The PDK used here is IHP SG13G2 with a modified .lib file: the timing, capacitance and power values were changed, while the .lef, .gds and wire RC files are unchanged. All results below are for the modified .lib, and differ from what the original PDK gives.

### config.mk
export PLATFORM = ihp-sg13g2
export DESIGN_NAME = mem_wb_stage
export DESIGN_NICKNAME = d
export VERILOG_FILES = /design/src/rtl/mem_wb_stage.sv
export SDC_FILE = /design/constraint.sdc
export NUM_CORES = 1
export LEC_CHECK = 0
export BUFFER_PORTS_ARGS = -buffer_cell sg13g2_buf_2
export CELL_PAD_IN_SITES_DETAIL_PLACEMENT = 2
export CELL_PAD_IN_SITES_GLOBAL_PLACEMENT = 2
export CORE_MARGIN = 22
export CORE_UTILIZATION = 45
export DETAILED_ROUTE_END_ITERATION = 6
export GPL_ROUTABILITY_DRIVEN = 0
export LIB_FILES = /design/modified/sg13g2_stdcell_typ_1p20V_25C.lib
export PLACE_DENSITY_LB_ADDON = 0.1
export SKIP_CTS_REPAIR_TIMING = 1
export SLEW_MARGIN = 20
export SYNTH_ARGS = -nofsm -noshare
export SYNTH_HDL_FRONTEND = slang
export SYNTH_SLANG_ARGS = --single-unit
### constraint.sdc
create_clock -name clk -period 2.6 [get_ports clk]
set_clock_uncertainty 0.2 [all_clocks]
set_input_delay 0.13 -clock clk [delete_from_list [all_inputs] [get_ports clk]]
set_output_delay 0.13 -clock clk [all_outputs]
set_load 0.02 [all_outputs]
### src/rtl/mem_wb_stage.sv
// Back-end of the 8-bit pipeline: EX/MEM latch, data memory, MEM/WB latch,
// register-file write port and operand-forwarding selects.
module mem_wb_stage #(
  parameter int DW = 8,
  parameter int RW = 3,
  parameter int AW = 4
) (
  input  logic          clk,
  input  logic          rstn,
  input  logic          ex_valid,
  input  logic          ex_regwrite,
  input  logic          ex_memread,
  input  logic          ex_memwrite,
  input  logic [RW-1:0] ex_rd,
  input  logic [DW-1:0] ex_alu_out,
  input  logic [DW-1:0] ex_store_data,
  input  logic [RW-1:0] id_ex_rs,
  input  logic [RW-1:0] id_ex_rt,
  output logic [DW-1:0] exmem_alu,
  output logic          wb_we,
  output logic [RW-1:0] wb_wa,
  output logic [DW-1:0] wb_wd,
  output logic [1:0]    forwardA,
  output logic [1:0]    forwardB,
  output logic [7:0]    store_cnt
);

  localparam int DEPTH = 1 << AW;

  logic          em_valid;
  logic          em_regwrite;
  logic          em_memread;
  logic          em_memwrite;
  logic [RW-1:0] em_rd;
  logic [DW-1:0] em_alu;
  logic [DW-1:0] em_sdata;

  logic          mw_valid;
  logic          mw_regwrite;
  logic [RW-1:0] mw_rd;
  logic [DW-1:0] mw_data;

  logic [DW-1:0] dmem [DEPTH];
  logic [AW-1:0] addr;
  logic [DW-1:0] rd_data;
  logic          em_load;
  logic          em_store;
  logic          em_fwd_ok;

  assign addr     = em_alu[AW-1:0];
  assign rd_data  = dmem[addr];
  // A store wins over a load flagged in the same slot.
  assign em_load  = em_memread & ~em_memwrite;
  assign em_store = em_valid & em_memwrite;

  always_ff @(posedge clk) begin
    if (!rstn) begin
      em_valid    <= 1'b0;
      em_regwrite <= 1'b0;
      em_memread  <= 1'b0;
      em_memwrite <= 1'b0;
      em_rd       <= '0;
      em_alu      <= '0;
      em_sdata    <= '0;
      mw_valid    <= 1'b0;
      mw_regwrite <= 1'b0;
      mw_rd       <= '0;
      mw_data     <= '0;
      store_cnt   <= 8'd0;
      for (int i = 0; i < DEPTH; i++) dmem[i] <= '0;
    end else begin
      em_valid    <= ex_valid;
      em_regwrite <= ex_regwrite;
      em_memread  <= ex_memread;
      em_memwrite <= ex_memwrite;
      em_rd       <= ex_rd;
      em_alu      <= ex_alu_out;
      em_sdata    <= ex_store_data;
      mw_valid    <= em_valid;
      mw_regwrite <= em_regwrite;
      mw_rd       <= em_rd;
      mw_data     <= em_load ? rd_data : em_alu;
      if (em_store) begin
        dmem[addr] <= em_sdata;
        store_cnt  <= store_cnt + 8'd1;
      end
    end
  end

  assign exmem_alu = em_alu;
  assign wb_we     = mw_valid & mw_regwrite & (mw_rd != '0);
  assign wb_wa     = mw_rd;
  assign wb_wd     = mw_data;

  // Loads in EX/MEM are never forwarded; the hazard unit stalls behind them.
  assign em_fwd_ok = em_valid & em_regwrite & ~em_memread & (em_rd != '0);

  always_comb begin
    forwardA = 2'b00;
    forwardB = 2'b00;
    if (em_fwd_ok && (em_rd == id_ex_rs))   forwardA = 2'b10;
    else if (wb_we && (wb_wa == id_ex_rs))  forwardA = 2'b01;
    if (em_fwd_ok && (em_rd == id_ex_rt))   forwardB = 2'b10;
    else if (wb_we && (wb_wa == id_ex_rt))  forwardB = 2'b01;
  end

endmodule

### ihp-sg13g2_excerpts/config.mk
# Some lines of ihp-sg13g2/config.mk
# A value set with ?= is a default, which the design's own settings replace.
export DONT_USE_CELLS += \
sg13g2_lgcp_1 \
sg13g2_sighold \
sg13g2_slgcp_1 \
sg13g2_dfrbp_2
export MIN_ROUTING_LAYER    ?= Metal2
export MAX_ROUTING_LAYER    ?= Metal5
### ihp-sg13g2_excerpts/tech.lef
# Some lines of ihp-sg13g2/lef/sg13g2_tech.lef
LAYER Metal2
  TYPE ROUTING ;
  DIRECTION VERTICAL ;
  PITCH 0.48 ;
  WIDTH 0.20 ;
END Metal2
LAYER Metal3
  TYPE ROUTING ;
  DIRECTION HORIZONTAL ;
  PITCH 0.42 ;
  WIDTH 0.20 ;
END Metal3
LAYER Metal4
  TYPE ROUTING ;
  DIRECTION VERTICAL ;
  PITCH 0.48 ;
  WIDTH 0.20 ;
END Metal4
LAYER Metal5
  TYPE ROUTING ;
  DIRECTION HORIZONTAL ;
  PITCH 0.42 ;
  WIDTH 0.20 ;
END Metal5
# Some lines of ihp-sg13g2/lef/sg13g2_stdcell.lef
SITE CoreSite
  CLASS CORE ;
  SIZE 0.48 BY 3.78 ;
END CoreSite
### ihp-sg13g2_excerpts/setRC.tcl
# Some lines of ihp-sg13g2/setRC.tcl
# kohm/um and pF/um, for estimates until the routed wires are extracted.
set_layer_rc -layer Metal2 -resistance 2.53519E-03 -capacitance 1.69121E-04
set_layer_rc -layer Metal3 -resistance 1.54329E-03 -capacitance 1.82832E-04
set_layer_rc -layer Metal4 -resistance 6.31424E-04 -capacitance 1.66454E-04
set_layer_rc -layer Metal5 -resistance 6.84051E-04 -capacitance 8.57431E-05
set_wire_rc -signal -resistance 2.07259E-03 -capacitance 1.73072E-04
set_wire_rc -clock -resistance 2.48603E-03 -capacitance 1.44812E-04
### ihp-sg13g2_excerpts/modified/cells.lib
/* modified .lib (not the original values) */
/* Excerpt of the modified library that the flow read. Cells: for some kinds of gate, the type with
   the most total area after synthesis (run 1). It also covers part of the worst setup path after
   layout (run 1). Some of that path's arcs have their delay table, with only the index points near
   the path's slews and loads. Of an arc's conditions, only those that set its delay on the path are
   kept. Further tables are examples, with their first few index points only. Other cells,
   attributes and tables are omitted. */
/* /design/modified/sg13g2_stdcell_typ_1p20V_25C.lib (modified) */
library (sg13g2_stdcell_typ_1p20V_25C) {
  delay_model : table_lookup;
  capacitive_load_unit (1,pf);
  leakage_power_unit : "1pW";
  time_unit : "1ns";
  voltage_unit : "1V";
  input_threshold_pct_fall : 50;
  input_threshold_pct_rise : 50;
  nom_voltage : 1.2;
  output_threshold_pct_fall : 50;
  output_threshold_pct_rise : 50;
  slew_lower_threshold_pct_fall : 20;
  slew_lower_threshold_pct_rise : 20;
  slew_upper_threshold_pct_fall : 80;
  slew_upper_threshold_pct_rise : 80;
  power_lut_template (POWER_7x7ds1) {
    variable_1 : input_transition_time;
    variable_2 : total_output_net_capacitance;
  }
  lu_table_template (TIMING_DELAY_7x7ds1) {
    variable_1 : input_net_transition;
    variable_2 : total_output_net_capacitance;
  }
  power_lut_template (passive_POWER_7x1ds1) {
    variable_1 : input_transition_time;
  }
  cell (sg13g2_a221oi_1) {
    area : 14.5152;
    cell_leakage_power : 288.876;
    pin (Y) {
      direction : "output";
      function : "!((A1*A2)+(B1*B2)+C1)";
      timing () {
        related_pin : "A1";
        timing_sense : negative_unate;
        timing_type : combinational;
        cell_rise (TIMING_DELAY_7x7ds1) {
          index_1 ("0.0186, 0.0966");
          index_2 ("0.001, 0.0234");
          values ( \
            "0.13242, 0.381114", \
            "0.16757, 0.418872" \
          );
        }
      }
    }
    pin (A1) {
      direction : "input";
      capacitance : 0.00246224;
    }
    pin (A2) {
      direction : "input";
      capacitance : 0.00249205;
    }
    pin (B1) {
      direction : "input";
      capacitance : 0.00242736;
    }
    pin (B2) {
      direction : "input";
      capacitance : 0.00250709;
    }
    pin (C1) {
      direction : "input";
      capacitance : 0.0023704;
    }
  }
  cell (sg13g2_and2_1) {
    area : 9.072;
    cell_leakage_power : 220.176;
    pin (X) {
      direction : "output";
      function : "(A*B)";
      timing () {
        related_pin : "A";
        timing_sense : positive_unate;
        timing_type : combinational;
        cell_rise (TIMING_DELAY_7x7ds1) {
          index_1 ("0.0186, 0.0966");
          index_2 ("0.001, 0.0234, 0.039");
          values ( \
            "0.0875127, 0.178308, 0.235996", \
            "0.130003, 0.222083, 0.279671" \
          );
        }
      }
    }
    pin (A) {
      direction : "input";
      capacitance : 0.00269511;
    }
    pin (B) {
      direction : "input";
      capacitance : 0.00268829;
    }
  }
  cell (sg13g2_buf_1) {
    area : 7.2576;
    pin (X) {
      direction : "output";
      function : "A";
      timing () {
        related_pin : "A";
        timing_sense : positive_unate;
        timing_type : combinational;
        cell_rise (TIMING_DELAY_7x7ds1) {
          index_1 ("0.0966, 0.174, 0.3294, 0.6408");
          index_2 ("0.0234, 0.039, 0.0648");
          values ( \
            "0.179074, 0.23145, 0.317628", \
            "0.204935, 0.257212, 0.343535", \
            "0.243245, 0.295423, 0.381356", \
            "0.29881, 0.35054, 0.436364" \
          );
        }
      }
    }
    pin (A) {
      direction : "input";
      capacitance : 0.00181071;
    }
  }
  cell (sg13g2_buf_8) {
    area : 23.5872;
    cell_leakage_power : 1828.7;
    pin (X) {
      direction : "output";
      function : "A";
    }
    pin (A) {
      direction : "input";
      capacitance : 0.00685262;
    }
  }
  cell (sg13g2_dfrbpq_1) {
    area : 48.9888;
    cell_leakage_power : 1250.76;
    pin (Q) {
      direction : "output";
      function : "IQ";
      timing () {
        related_pin : "CLK";
        timing_sense : non_unate;
        timing_type : rising_edge;
        cell_rise (TIMING_DELAY_7x7ds1) {
          index_1 ("0.0186, 0.0966, 0.174");
          index_2 ("0.0234, 0.039");
          values ( \
            "0.250358, 0.299305", \
            "0.293463, 0.342541", \
            "0.322332, 0.371398" \
          );
        }
      }
    }
    pin (CLK) {
      direction : "input";
      capacitance : 0.00265889;
      internal_power () {
        rise_power (passive_POWER_7x1ds1) {
          index_1 ("0.0186, 0.0966, 0.174");
          values ( \
            "0.0112677, 0.0108737, 0.0109006" \
          );
        }
      }
    }
    pin (D) {
      direction : "input";
      capacitance : 0.00136284;
    }
    pin (RESET_B) {
      direction : "input";
      capacitance : 0.00488319;
    }
    ff (IQ,IQN) {
      clear : "RESET_B'";
      clocked_on : "CLK";
      next_state : "D";
    }
  }
  cell (sg13g2_inv_1) {
    area : 5.4432;
    cell_leakage_power : 86.3144;
    pin (Y) {
      direction : "output";
      function : "!(A)";
      timing () {
        related_pin : "A";
        timing_sense : negative_unate;
        timing_type : combinational;
        cell_rise (TIMING_DELAY_7x7ds1) {
          index_1 ("0.0186, 0.0966, 0.174");
          index_2 ("0.001, 0.0234, 0.039");
          values ( \
            "0.0148066, 0.0611258, 0.0922586", \
            "0.02868, 0.0917129, 0.124086", \
            "0.0356107, 0.115942, 0.152091" \
          );
        }
      }
    }
    pin (A) {
      direction : "input";
      capacitance : 0.00226529;
    }
  }
  cell (sg13g2_mux2_1) {
    area : 18.144;
    cell_leakage_power : 460.654;
    pin (X) {
      direction : "output";
      function : "(!S*A0)+(S*A1)";
      timing () {
        related_pin : "A0";
        timing_sense : positive_unate;
        timing_type : combinational;
        cell_rise (TIMING_DELAY_7x7ds1) {
          index_1 ("0.0186, 0.0966");
          index_2 ("0.001, 0.0234, 0.039");
          values ( \
            "0.0847611, 0.160528, 0.208152", \
            "0.122863, 0.198986, 0.246714" \
          );
        }
      }
    }
    pin (A0) {
      direction : "input";
      capacitance : 0.00191858;
    }
    pin (A1) {
      direction : "input";
      capacitance : 0.00199038;
    }
    pin (S) {
      direction : "input";
      capacitance : 0.00348471;
    }
  }
  cell (sg13g2_nand2_1) {
    area : 7.2576;
    cell_leakage_power : 121.056;
    pin (Y) {
      direction : "output";
      function : "!(A*B)";
      timing () {
        related_pin : "B";
        timing_sense : negative_unate;
        timing_type : combinational;
        cell_fall (TIMING_DELAY_7x7ds1) {
          index_1 ("0.0186, 0.0966, 0.174");
          index_2 ("0.001, 0.0234");
          values ( \
            "0.0347103, 0.126893", \
            "0.0590975, 0.163409", \
            "0.0732315, 0.194395" \
          );
        }
      }
      internal_power () {
        related_pin : "B";
        rise_power (POWER_7x7ds1) {
          index_1 ("0.0186, 0.0966, 0.174");
          index_2 ("0.001, 0.0234");
          values ( \
            "0.00109335, 0.00117604", \
            "0.00100784, 0.00109974", \
            "0.00107305, 0.00106518" \
          );
        }
      }
    }
    pin (A) {
      direction : "input";
      capacitance : 0.00251076;
    }
    pin (B) {
      direction : "input";
      capacitance : 0.00259096;
    }
  }
  cell (sg13g2_nor3_1) {
    area : 9.072;
    cell_leakage_power : 150.233;
    pin (Y) {
      direction : "output";
      function : "!(A+B+C)";
      timing () {
        related_pin : "C";
        timing_sense : negative_unate;
        timing_type : combinational;
        cell_rise (TIMING_DELAY_7x7ds1) {
          index_1 ("0.174, 0.3294");
          index_2 ("0.0234, 0.039, 0.0648");
          values ( \
            "0.243048, 0.348413, 0.522743", \
            "0.289105, 0.397866, 0.57231" \
          );
        }
      }
    }
    pin (A) {
      direction : "input";
      capacitance : 0.00222813;
    }
    pin (B) {
      direction : "input";
      capacitance : 0.00223647;
    }
    pin (C) {
      direction : "input";
      capacitance : 0.00214508;
    }
  }
  cell (sg13g2_o21ai_1) {
    area : 9.072;
    cell_leakage_power : 220.354;
    pin (Y) {
      direction : "output";
      function : "!((A1+A2)*B1)";
      timing () {
        related_pin : "B1";
        timing_sense : negative_unate;
        timing_type : combinational;
        when : "(!A1 * A2)";
        cell_rise (TIMING_DELAY_7x7ds1) {
          index_1 ("0.0186, 0.0966, 0.174");
          index_2 ("0.001, 0.0234");
          values ( \
            "0.032502, 0.12879", \
            "0.0619901, 0.182597", \
            "0.0775153, 0.227478" \
          );
        }
      }
      internal_power () {
        related_pin : "B1";
        rise_power (POWER_7x7ds1) {
          index_1 ("0.0186, 0.0966");
          index_2 ("0.001, 0.0234");
          values ( \
            "0.00167436, 0.0021821", \
            "0.00152273, 0.00194875" \
          );
        }
      }
    }
    pin (A1) {
      direction : "input";
      capacitance : 0.00259609;
    }
    pin (A2) {
      direction : "input";
      capacitance : 0.00257226;
    }
    pin (B1) {
      direction : "input";
      capacitance : 0.00247142;
    }
  }
  cell (sg13g2_or3_1) {
    area : 12.7008;
    cell_leakage_power : 209.708;
    pin (X) {
      direction : "output";
      function : "(A+B+C)";
      timing () {
        related_pin : "A";
        timing_sense : positive_unate;
        timing_type : combinational;
        cell_rise (TIMING_DELAY_7x7ds1) {
          index_1 ("0.0186, 0.0966");
          index_2 ("0.001, 0.0234");
          values ( \
            "0.0748854, 0.153349", \
            "0.122313, 0.201233" \
          );
        }
      }
    }
    pin (A) {
      direction : "input";
      capacitance : 0.00217915;
    }
    pin (B) {
      direction : "input";
      capacitance : 0.00212321;
    }
    pin (C) {
      direction : "input";
      capacitance : 0.00201859;
    }
  }
  cell (sg13g2_tiehi) {
    area : 7.2576;
    cell_leakage_power : 99.293;
    pin (L_HI) {
      direction : "output";
      function : "1";
    }
  }
  cell (sg13g2_xor2_1) {
    area : 14.5152;
    cell_leakage_power : 266.136;
    pin (X) {
      direction : "output";
      function : "(A^B)";
      timing () {
        related_pin : "A";
        timing_sense : non_unate;
        timing_type : combinational;
        cell_rise (TIMING_DELAY_7x7ds1) {
          index_1 ("0.0186, 0.0966");
          index_2 ("0.001, 0.0234");
          values ( \
            "0.0540281, 0.175414", \
            "0.0803524, 0.205866" \
          );
        }
      }
    }
    pin (A) {
      direction : "input";
      capacitance : 0.00390678;
    }
    pin (B) {
      direction : "input";
      capacitance : 0.00349221;
    }
  }
}
(results with the modified .lib)
# The excerpt's cells in the synthesized netlist (run 1)
# synth_cells_by_type
lib_cell,count,area_um2
dfrbpq_1,172,8426.1
nand2_1,204,1480.6
o21ai_1,119,1079.6
mux2_1,45,816.5
and2_1,54,489.9
buf_8,15,353.8
buf_1,33,239.5
a221oi_1,12,174.2
xor2_1,11,159.7
nor3_1,16,145.2
inv_1,12,65.3
or3_1,3,38.1
tiehi,1,7.3
other types (20),141,2057.5
all cells,838,15533.0

# Cell delays on the worst setup path of the routed design (run 1)
# Loads are pin plus wire capacitance. Wire resistance can move a delay away from a plain table lookup.
# layout_launch
kind,reg-to-reg
launch_clock_arrival_ns,0.4186
# layout_path_arcs
lib_cell,pins,edge_in_out,wire_delay_in_ns,input_slew_ns,fanout,load_cap_pF,cell_delay_ns
dfrbpq_1,CLK->Q,rise->rise,0.0000,0.0299,8,0.0364,0.2972
buf_1,A->X,rise->rise,0.0005,0.1728,8,0.0433,0.2704
nand2b_1,B->Y,rise->fall,0.0003,0.2182,4,0.0278,0.2303
nor3_1,C->Y,fall->rise,0.0006,0.1833,7,0.0511,0.4321
buf_1,A->X,rise->rise,0.0007,0.5101,6,0.0273,0.2884
nand2_1,B->Y,rise->fall,0.0002,0.1446,1,0.0078,0.1026
o21ai_1,B1->Y,fall->rise,0.0001,0.0894,1,0.0022,0.0654
# layout_path_end
t_arrival_ns,2.1074
t_required_ns,2.6760
setup_slack_ns,0.5686

(results with the modified .lib)
==> out/metrics.yaml, run 1 <==
outcome: "finished, violations left"
violations: "max-fanout violations"
peakVddDrop_mv: 14.15
critical_path.max_fanout: 8
die_w_um: 229.8
r2r_end: "dmem[4][6]$_SDFFCE_PN0P_"
final_nets: 1187
synth_cell_types: 33
drc: 0
grt_usage_pct: 8.953
syn_area_sq_um: 15530
cp_data_arrival_time_ns: 2.11
grt_pass1_wl_mm: 52.82
crit_chain: "buf_1 -> nand2b_1 -> nor3_1 -> buf_1 -> nand2_1 -> o21ai_1"
reg2regPathDepth: 6
cts_made_buffers: 49
clock_tree.buffer_depth: 3
h-tree-depth: 5
max_slew.worst_pin.slew_ns: 0.5101
row_count: 48
grt_overflow: 0
cp.depth: 6
crit_slowest_cell: "nor3_1"
wl_metal4_um: 964
slowest_delay_ns: 0.43
maxCapViolCount: 0
reg2reg_slack_ns: 0.57
drv_slew: 0
whs_ns: 0.1303
layout_common_cells: "nand2_1 (204), dfrbpq_1 (172), tiehi (172), o21ai_1 (119), buf_1 (91)"
die_area_sq_um: 52800
leakage_nw: 1842
stdcell_count: 1166
clock_sinks: 172
synth-seq-cells: 172
syn_inst: 838
io_buffers: 62
ant_nets: 0
routed_wl_mm: 36.84
first_iter_violations: 302
wirelength_metal2_mm: 21.23
n_antenna_cell: 0
metal3_length_mm: 14.64
crit_family: "simple AND/OR/NAND/NOR gates"
holdPathEnd: "dmem[0][1]$_SDFFCE_PN0P_"
min_path_type: "reg -> reg"
setup-tns-final_ns: 0
synth_ff_type: "dfrbpq_1"
hold_violations: 0
period_share_pct: 78.13
rsz0062_at_grt: "no"
cp-end-kind: "register"
drv_fanout: 1
placedCellCount: 1076
area_delta_synth_final_pct: 23.09
grt_antenna_before_repair: 0
cts.clk_slew.worst_paths_ns: 0.03
final.min_clock_period_ns: 2.031
cts_tree: "done"
grt_max_degree: 17
yosysSeqAreaShare_pct: 54.25
n_tap_cell: 0
core-area_sq_um: 33620
clock_latency_ns: 0.44
crit_required_ns: 2.68
drive_gt1_share_pct: 10.81
drt_pass1_iterations: 4
clockRootBuffer: "buf_8"
start_util_pct: 46.21
io_pins: 63
max_freq_ghz: 0.4923
cpMostUsedCell: "buf_1"
dp_hpwl_mm: 26.01
r2r-start: "exmem_alu[2]$_SDFF_PN0_"
worstHoldStart: "dmem[0][1]$_SDFFCE_PN0P_"
vias_per_cell: 5.743
setup_viol: 0
grt_pass1_vias: 7102
wire_per_inst_um: 31.59
die_h_um: 229.8
ys.warnings.count: 1
slew_headroom_pct: 79.66
power_density_nw_per_um2: 353.1
cp-start-kind: "register"
final_common_cell: "nand2_1"
crit_buf_inv: 2
critPathKind: "reg -> reg"
holdPathStages: 2
dr_total_vias: 6696
syn_area_per_cell_sq_um: 18.54
tightest hold or removal path, cell delays in order (launching register included):
cell and delay (ns):
dfrbpq_1 0.19, nand2_1 0.03, o21ai_1 0.06
layer usage:
metal / vias up / part of all wire (%) / GRT usage, %
Metal1: 3441 / - / -
Metal2: 3156 / 58 / 23.70
Metal3: 99 / 40 / 13.29
Metal4: 0 / 2.6 / 0
Metal5: - / 0 / 0
per-stage QoR:
step                      utilization [%]  power [mW]  setup WS [ns]  instance area (sq um)
after CTS                           55.47       6.727         0.5840                  18650
final                               56.88       6.752         0.5686                  19120
after global placement              50.48       3.970         0.7163                  16970
after floorplan                         -       3.895          1.204                  16770
after detailed placement            50.48       3.975         0.6587                  16970
after global routing                56.88       6.926         0.3911                  19120
power breakdown:
part	internal [mW]	switching [mW]	total (mW)
clock	1.95	0.827	2.78
combinational	0.116	0.158	0.274
sequential	3.68	0.0188	3.70
total	5.75	1.00	6.75
sequential cells by signal, indices dropped and copies added, names as in the netlist:
signal / flops
em_regwrite: 1
dmem: 128
em_memwrite: 1
mw_regwrite: 1
store_cnt: 8
wb_wa: 3
mw_valid: 1
em_memread: 1
exmem_alu: 8
em_rd: 3
wb_wd: 8
em_sdata: 8
em_valid: 1
cell type report:
class                           instances  area, sq um
Tie cell                              172         1248
Inverter                               12        65.32
Clock buffer                           61         1678
Multi-Input combinational cell        566         5997
Fill cell                            1983        14500
Sequential cell                       172         8426
Timing Repair Buffer                  183         1706
how the worst max path moves through the flow:
stage | startpoint | end | slack (ns)
after floorplan | exmem_alu[2]$_SDFF_PN0_ | wb_wd[2]$_SDFF_PN0_ | 1.20
after global placement | exmem_alu[1]$_SDFF_PN0_ | wb_wd[6]$_SDFF_PN0_ | 0.72
after detailed placement | exmem_alu[2]$_SDFF_PN0_ | dmem[4][4]$_SDFFCE_PN0P_ | 0.66
after CTS | exmem_alu[2]$_SDFF_PN0_ | dmem[4][6]$_SDFFCE_PN0P_ | 0.58
after global routing | em_valid$_SDFF_PN0_ | dmem[4][6]$_SDFFCE_PN0P_ | 0.39
final | exmem_alu[2]$_SDFF_PN0_ | dmem[4][6]$_SDFFCE_PN0P_ | 0.57
kinds of logic after synthesis:
family          synth area share, %
compound gates                8.632
xor+xnor                      1.775
buf+inv                       7.102
flops                         54.25
mux                           10.41
other cells                 0.04672
simple gates                  17.79
cells in the mapped netlist, drive strengths merged, types with 12 or more instances:
library cell | instances | area (sq um)
nand3 | 18 | 163.3
a221oi | 12 | 174.2
nor2 | 12 | 94.35
buf | 87 | 1038
nor3 | 16 | 145.2
o21ai | 119 | 1080
nand2b | 15 | 136.1
dfrbpq | 172 | 8426
and2 | 54 | 489.9
inv | 12 | 65.32
mux4 | 21 | 800.2
nand2 | 204 | 1481
mux2 | 45 | 816.5
Note: power is estimated with default switching activity, not from simulation.
==> run 2: changes to the inputs <==
ABC_AREA = 1   (was not set)
CORE_UTILIZATION = 40   (was 45)
clock period = 1.95 ns   (was 2.6 ns; I/O delays follow)
(results with the modified .lib)
==> out/metrics.yaml, run 2 <==
outcome: "finished, violations left"
violations: "max-fanout violations"
crit_slowest_cell: "nand2_1"
clock_sinks: 172
final_nets: 1304
final_common_cell: "inv_1"
area_delta_synth_final_pct: 22.09
cp.depth: 6
final.min_clock_period_ns: 1.732
peakVddDrop_mv: 13.76
grt_pass1_wl_mm: 54.45
n_tap_cell: 0
grt_overflow: 0
clockRootBuffer: "buf_8"
io_pins: 63
cts_tree: "done"
max_freq_ghz: 0.5774
leakage_nw: 2261
wire_per_inst_um: 28.82
ys.warnings.count: 1
setup-tns-final_ns: 0
rsz0062_at_grt: "no"
grt_usage_pct: 8.349
synth_ff_type: "dfrbpq_1"
n_antenna_cell: 0
grtUsagemetal2_pct: 22.16
setup_viol: 0
die_w_um: 240.7
drv_slew: 0
cp-start-kind: "register"
max_slew.worst_pin.slew_ns: 0.3850
largest_reg_flops: 128
holdPathStages: 2
slowest_delay_ns: 0.34
clock_tree.buffer_depth: 3
use_metal4_pct: 0
die_h_um: 240.7
multi_input_area_sq_um: 4919
netlist.top_cell.by_area: "dfrbpq_1"
syn_area_per_cell_sq_um: 16.14
cpMostUsedCell: "buf_1"
yosysSeqAreaShare_pct: 54.44
syn_area_sq_um: 15480
gr-max-usage-layer: "Metal2"
drt_pass1_iterations: 4
grt_pass1_vias: 7363
ant_nets: 0
routed_wl_mm: 36.98
crit_family: "simple AND/OR/NAND/NOR gates"
dp_hpwl_mm: 26.90
critical_path.max_fanout: 8
synth.cells.most_frequent: "inv_1 (179), dfrbpq_1 (172), nor2b_1 (153)"
vias_per_cell: 5.247
final-seq-area_sq_um: 8426
dr_total_vias: 6732
first_iter_violations: 259
grt_max_degree: 17
drv_fanout: 1
synthMostInstantiatedCell: "inv_1"
critPathKind: "reg -> reg"
reg2regPathDepth: 6
fillers: 2449
grt_antenna_before_repair: 0
row_count: 51
hold_violations: 0
syn_inst: 959
synth-seq-cells: 172
synth.top_cell.area_share_pct: 54.44
crit_chain: "nand2_1 -> buf_1 -> nor3_2 -> buf_1 -> a22oi_1 -> inv_1"
cp_data_arrival_time_ns: 1.83
power_density_nw_per_um2: 473.2
period_share_pct: 88.82
min_path_type: "reg -> reg"
io_buffers: 62
start_util_pct: 40.91
top_register: "dmem"
synthTopCellsByArea: "dfrbpq_1 (54%), a22oi_1 (9.0%), nor2b_1 (9.0%)"
cts.clk_slew.worst_paths_ns: 0.03
drc: 0
clock_latency_ns: 0.43
h-tree-depth: 5
die_area_sq_um: 57950
grt_use_metal3_pct: 12.30
layout_common_cells: "inv_1 (179), dfrbpq_1 (172), tiehi (172), nor2b_1 (153), a22oi_1 (128)"
drive_gt1_share_pct: 12.24
slew_headroom_pct: 84.64
whs_ns: 0.06556
maxCapViolCount: 0
crit_buf_inv: 3
core-area_sq_um: 37850
synth_cell_types: 23
crit_required_ns: 2.05
cp-end-kind: "register"
cts_made_buffers: 49
==> run 2: changes by cell type in the layout (fill, tap and decap cells not counted), sizes merged, moves of 45 or more <==
cell   previous run  this run
inv              12       186
nand2           204        40
nor2b             2       153
a22oi             1       128
nor2             12       132
o21ai           119         0
and2             54         0
mux2             45         0
==> run 2: stage by stage <==
step | power (mW) | std cells | utilization (%) | setup WS [ns] | cell area (sq um)
after detailed placement | 5.249 | 1190 | 44.13 | 0.2669 | 16700
after global routing | 9.186 | 1283 | 49.94 | 0.1458 | 18900
after floorplan | 5.160 | 1130 | - | 0.6667 | 16720
final | 8.944 | 1283 | 49.94 | 0.2180 | 18900
after global placement | 5.246 | 1190 | 44.13 | 0.3341 | 16700
after CTS | 8.939 | 1251 | 48.56 | 0.2353 | 18380
==> run 2: final cells by class <==
type / instances / share of cell area [%]
repair buffers: 164 / 8.457
multi-input cells: 528 / 26.02
inverters: 186 / 5.462
flip-flops and latches: 172 / 44.58
clock buffers: 61 / 8.879
tie cells: 172 / 6.604
==> run 2: tightest hold or removal path, stage by stage (launching register included) <==
cell and delay, ns:
dfrbpq_1 0.19, inv_1 0.03, nor2_1 0.02
==> run 2: path summary, 6_finish.rpt <==
path         slack [ns]                         to               startpoint
min reg2reg        0.07     mw_regwrite$_SDFF_PN0_   em_regwrite$_SDFF_PN0_
max reg2reg        0.22  dmem[15][4]$_SDFFCE_PN0P_  exmem_alu[1]$_SDFF_PN0_
max                0.22  dmem[15][4]$_SDFFCE_PN0P_  exmem_alu[1]$_SDFF_PN0_
min                0.07     mw_regwrite$_SDFF_PN0_   em_regwrite$_SDFF_PN0_
==> run 2: cells by family (layout without fill, tap and decap cells) <==
logic type | Yosys count | after routing | share of synthesized area (%)
compound gates | 136 | 136 | 9.441
buf+inv | 258 | 411 | 13.76
xor+xnor | 12 | 12 | 1.125
simple gates | 380 | 380 | 21.18
flops | 172 | 172 | 54.44
other cells | 1 | 172 | 0.04689
==> run 2: power by group <==
part           switching [mW]  internal (mW)  total (mW)
Combinational           0.210          0.104       0.315
Clock                    1.10           2.60        3.70
Sequential             0.0228           4.91        4.93
==> run 2: layer usage <==
metal / share of wire, % / wire length, um
Metal3: 40 / 14740
Metal5: 0 / 0
Metal4: 0.71 / 264
Metal2: 59 / 21970
==> run 3: changes to the inputs <==
CORE_UTILIZATION = 31   (was 40)
(results with the modified .lib)
==> out/metrics.yaml, run 3 (synthesis gave the netlist of run 2 again) <==
ant_nets: 0
power_density_nw_per_um2: 477.5
peakVddDrop_mv: 18.61
dr_total_vias: 6659
power.share.clock_pct: 41.6
die_w_um: 267.5
seqPwrFrac_pct: 55.0
max_slew.worst_pin.slew_ns: 0.3973
n_tap_cell: 0
grt_overflow: 0
grt_max_degree: 17
grt_antenna_before_repair: 0
switching_share_pct: 15.13
die_h_um: 267.5
h-tree-depth: 5
n_antenna_cell: 0
pwr-share-comb_pct: 3.3
drc: 0
clock_latency_ns: 0.43
clock_tree.buffer_depth: 3
critPathKind: "reg -> reg"
core-area_sq_um: 48930
placedCellCount: 1190
vias_per_cell: 5.223
clockRootBuffer: "buf_8"
largest_reg_flops: 128
violations: "max-fanout violations"
grt_usage_pct: 6.766
dp_hpwl_mm: 27.77
power.switching_mw: 1.356
stdcell_count: 1275
internal_power_mw: 7.603
die_area_sq_um: 71550
critical_path.max_fanout: 8
cp-end-kind: "register"
cts_made_buffers: 49
drv_slew: 0
fin_area_sq_um: 18770
wire_per_inst_um: 28.66
grt_pass1_vias: 7430
area_delta_synth_final_pct: 21.22
final_common_cell: "inv_1"
fin_ws_ns: 0.2125
slowest_delay_ns: 0.36
row_count: 58
drive_gt1_share_pct: 12.16
cts.clk_slew.worst_paths_ns: 0.03
placed_cell_area_sq_um: 16700
top_register: "dmem"
slew_headroom_pct: 84.15
drv_fanout: 1
leakage_nw: 3437
final.min_clock_period_ns: 1.737
crit_chain: "nand2_1 -> buf_1 -> buf_1 -> nor2b_1 -> nor2_1 -> inv_1 -> nor2_1 -> nor2_1 -> nor2_1 -> nand2_1 -> nor2_1 -> nor2b_1"
first_iter_violations: 211
rsz0062_at_grt: "no"
clock_sinks: 172
period_share_pct: 89.10
drt_pass1_iterations: 4
max_freq_ghz: 0.5755
grt_pass1_wl_mm: 54.66
whs_ns: 0.06525
setup_viol: 0
crit_required_ns: 2.03
maxCapViolCount: 0
start_util_pct: 31.64
cp_data_arrival_time_ns: 1.82
cpMostUsedCell: "nor2_1"
cp-start-kind: "register"
crit_slowest_cell: "nand2_1"
outcome: "finished, violations left"
layout_common_cells: "inv_1 (179), dfrbpq_1 (172), tiehi (172), nor2b_1 (153), a22oi_1 (128)"
post-place-ws_ns: 0.2040
min_path_type: "in -> reg"
post-route-util_pct: 38.35
io_buffers: 62
setup-tns-final_ns: 0
routed_wl_mm: 36.54
final_nets: 1296
hold_violations: 0
io_pins: 63
finalPower_mw: 8.962
cts_tree: "done"
==> run 3: cell type report <==
cell class / count / area (sq um)
Clock buffer: 61 / 1678
Fill cell: 3349 / 30170
Multi-Input combinational cell: 528 / 4919
Inverter: 186 / 1032
Tie cell: 172 / 1248
Timing Repair Buffer: 156 / 1464
Sequential cell: 172 / 8426
==> run 3: power groups by stage <==
stage	Clock, mW	Sequential, mW	Combinational (mW)
3_3_place_gp	0	4.98	0.271
5_1_grt	3.95	4.93	0.342
3_5_place_dp	0	4.98	0.273
4_1_cts	3.79	4.93	0.274
2_1_floorplan	0	4.98	0.179
6_report	3.73	4.93	0.300
==> run 3: final timing paths <==
| kind | startpoint | end | slack [ns] | depth (start not counted) |
|---|---|---|---|---|
| setup / recovery | exmem_alu[0]$_SDFF_PN0_ | wb_wd[1]$_SDFF_PN0_ | 0.21 | 12 |
| hold / removal | ex_store_data[3] | em_sdata[3]$_SDFF_PN0_ | 0.07 | 3 |
| setup reg to reg | exmem_alu[0]$_SDFF_PN0_ | wb_wd[1]$_SDFF_PN0_ | 0.21 | 12 |
| hold reg to reg | em_valid$_SDFF_PN0_ | mw_valid$_SDFF_PN0_ | 0.08 | 2 |
==> run 3: worst max-delay path, delay by kind of cell (launching register included) <==
family	cells	cell delay [ns]
AND/OR/NAND/NOR	9	0.73
buffers and inverters	3	0.39
flip-flops	1	0.26
==> run 3: per-layer routing <==
metal   routed length [um]  vias to the layer above  global-route usage (%)
Metal1                   -                     3599                       -
Metal2               20730                     3015                   16.99
Metal3               15590                       45                   10.73
Metal4                 220                        0                       0
Metal5                   0                        -                       0
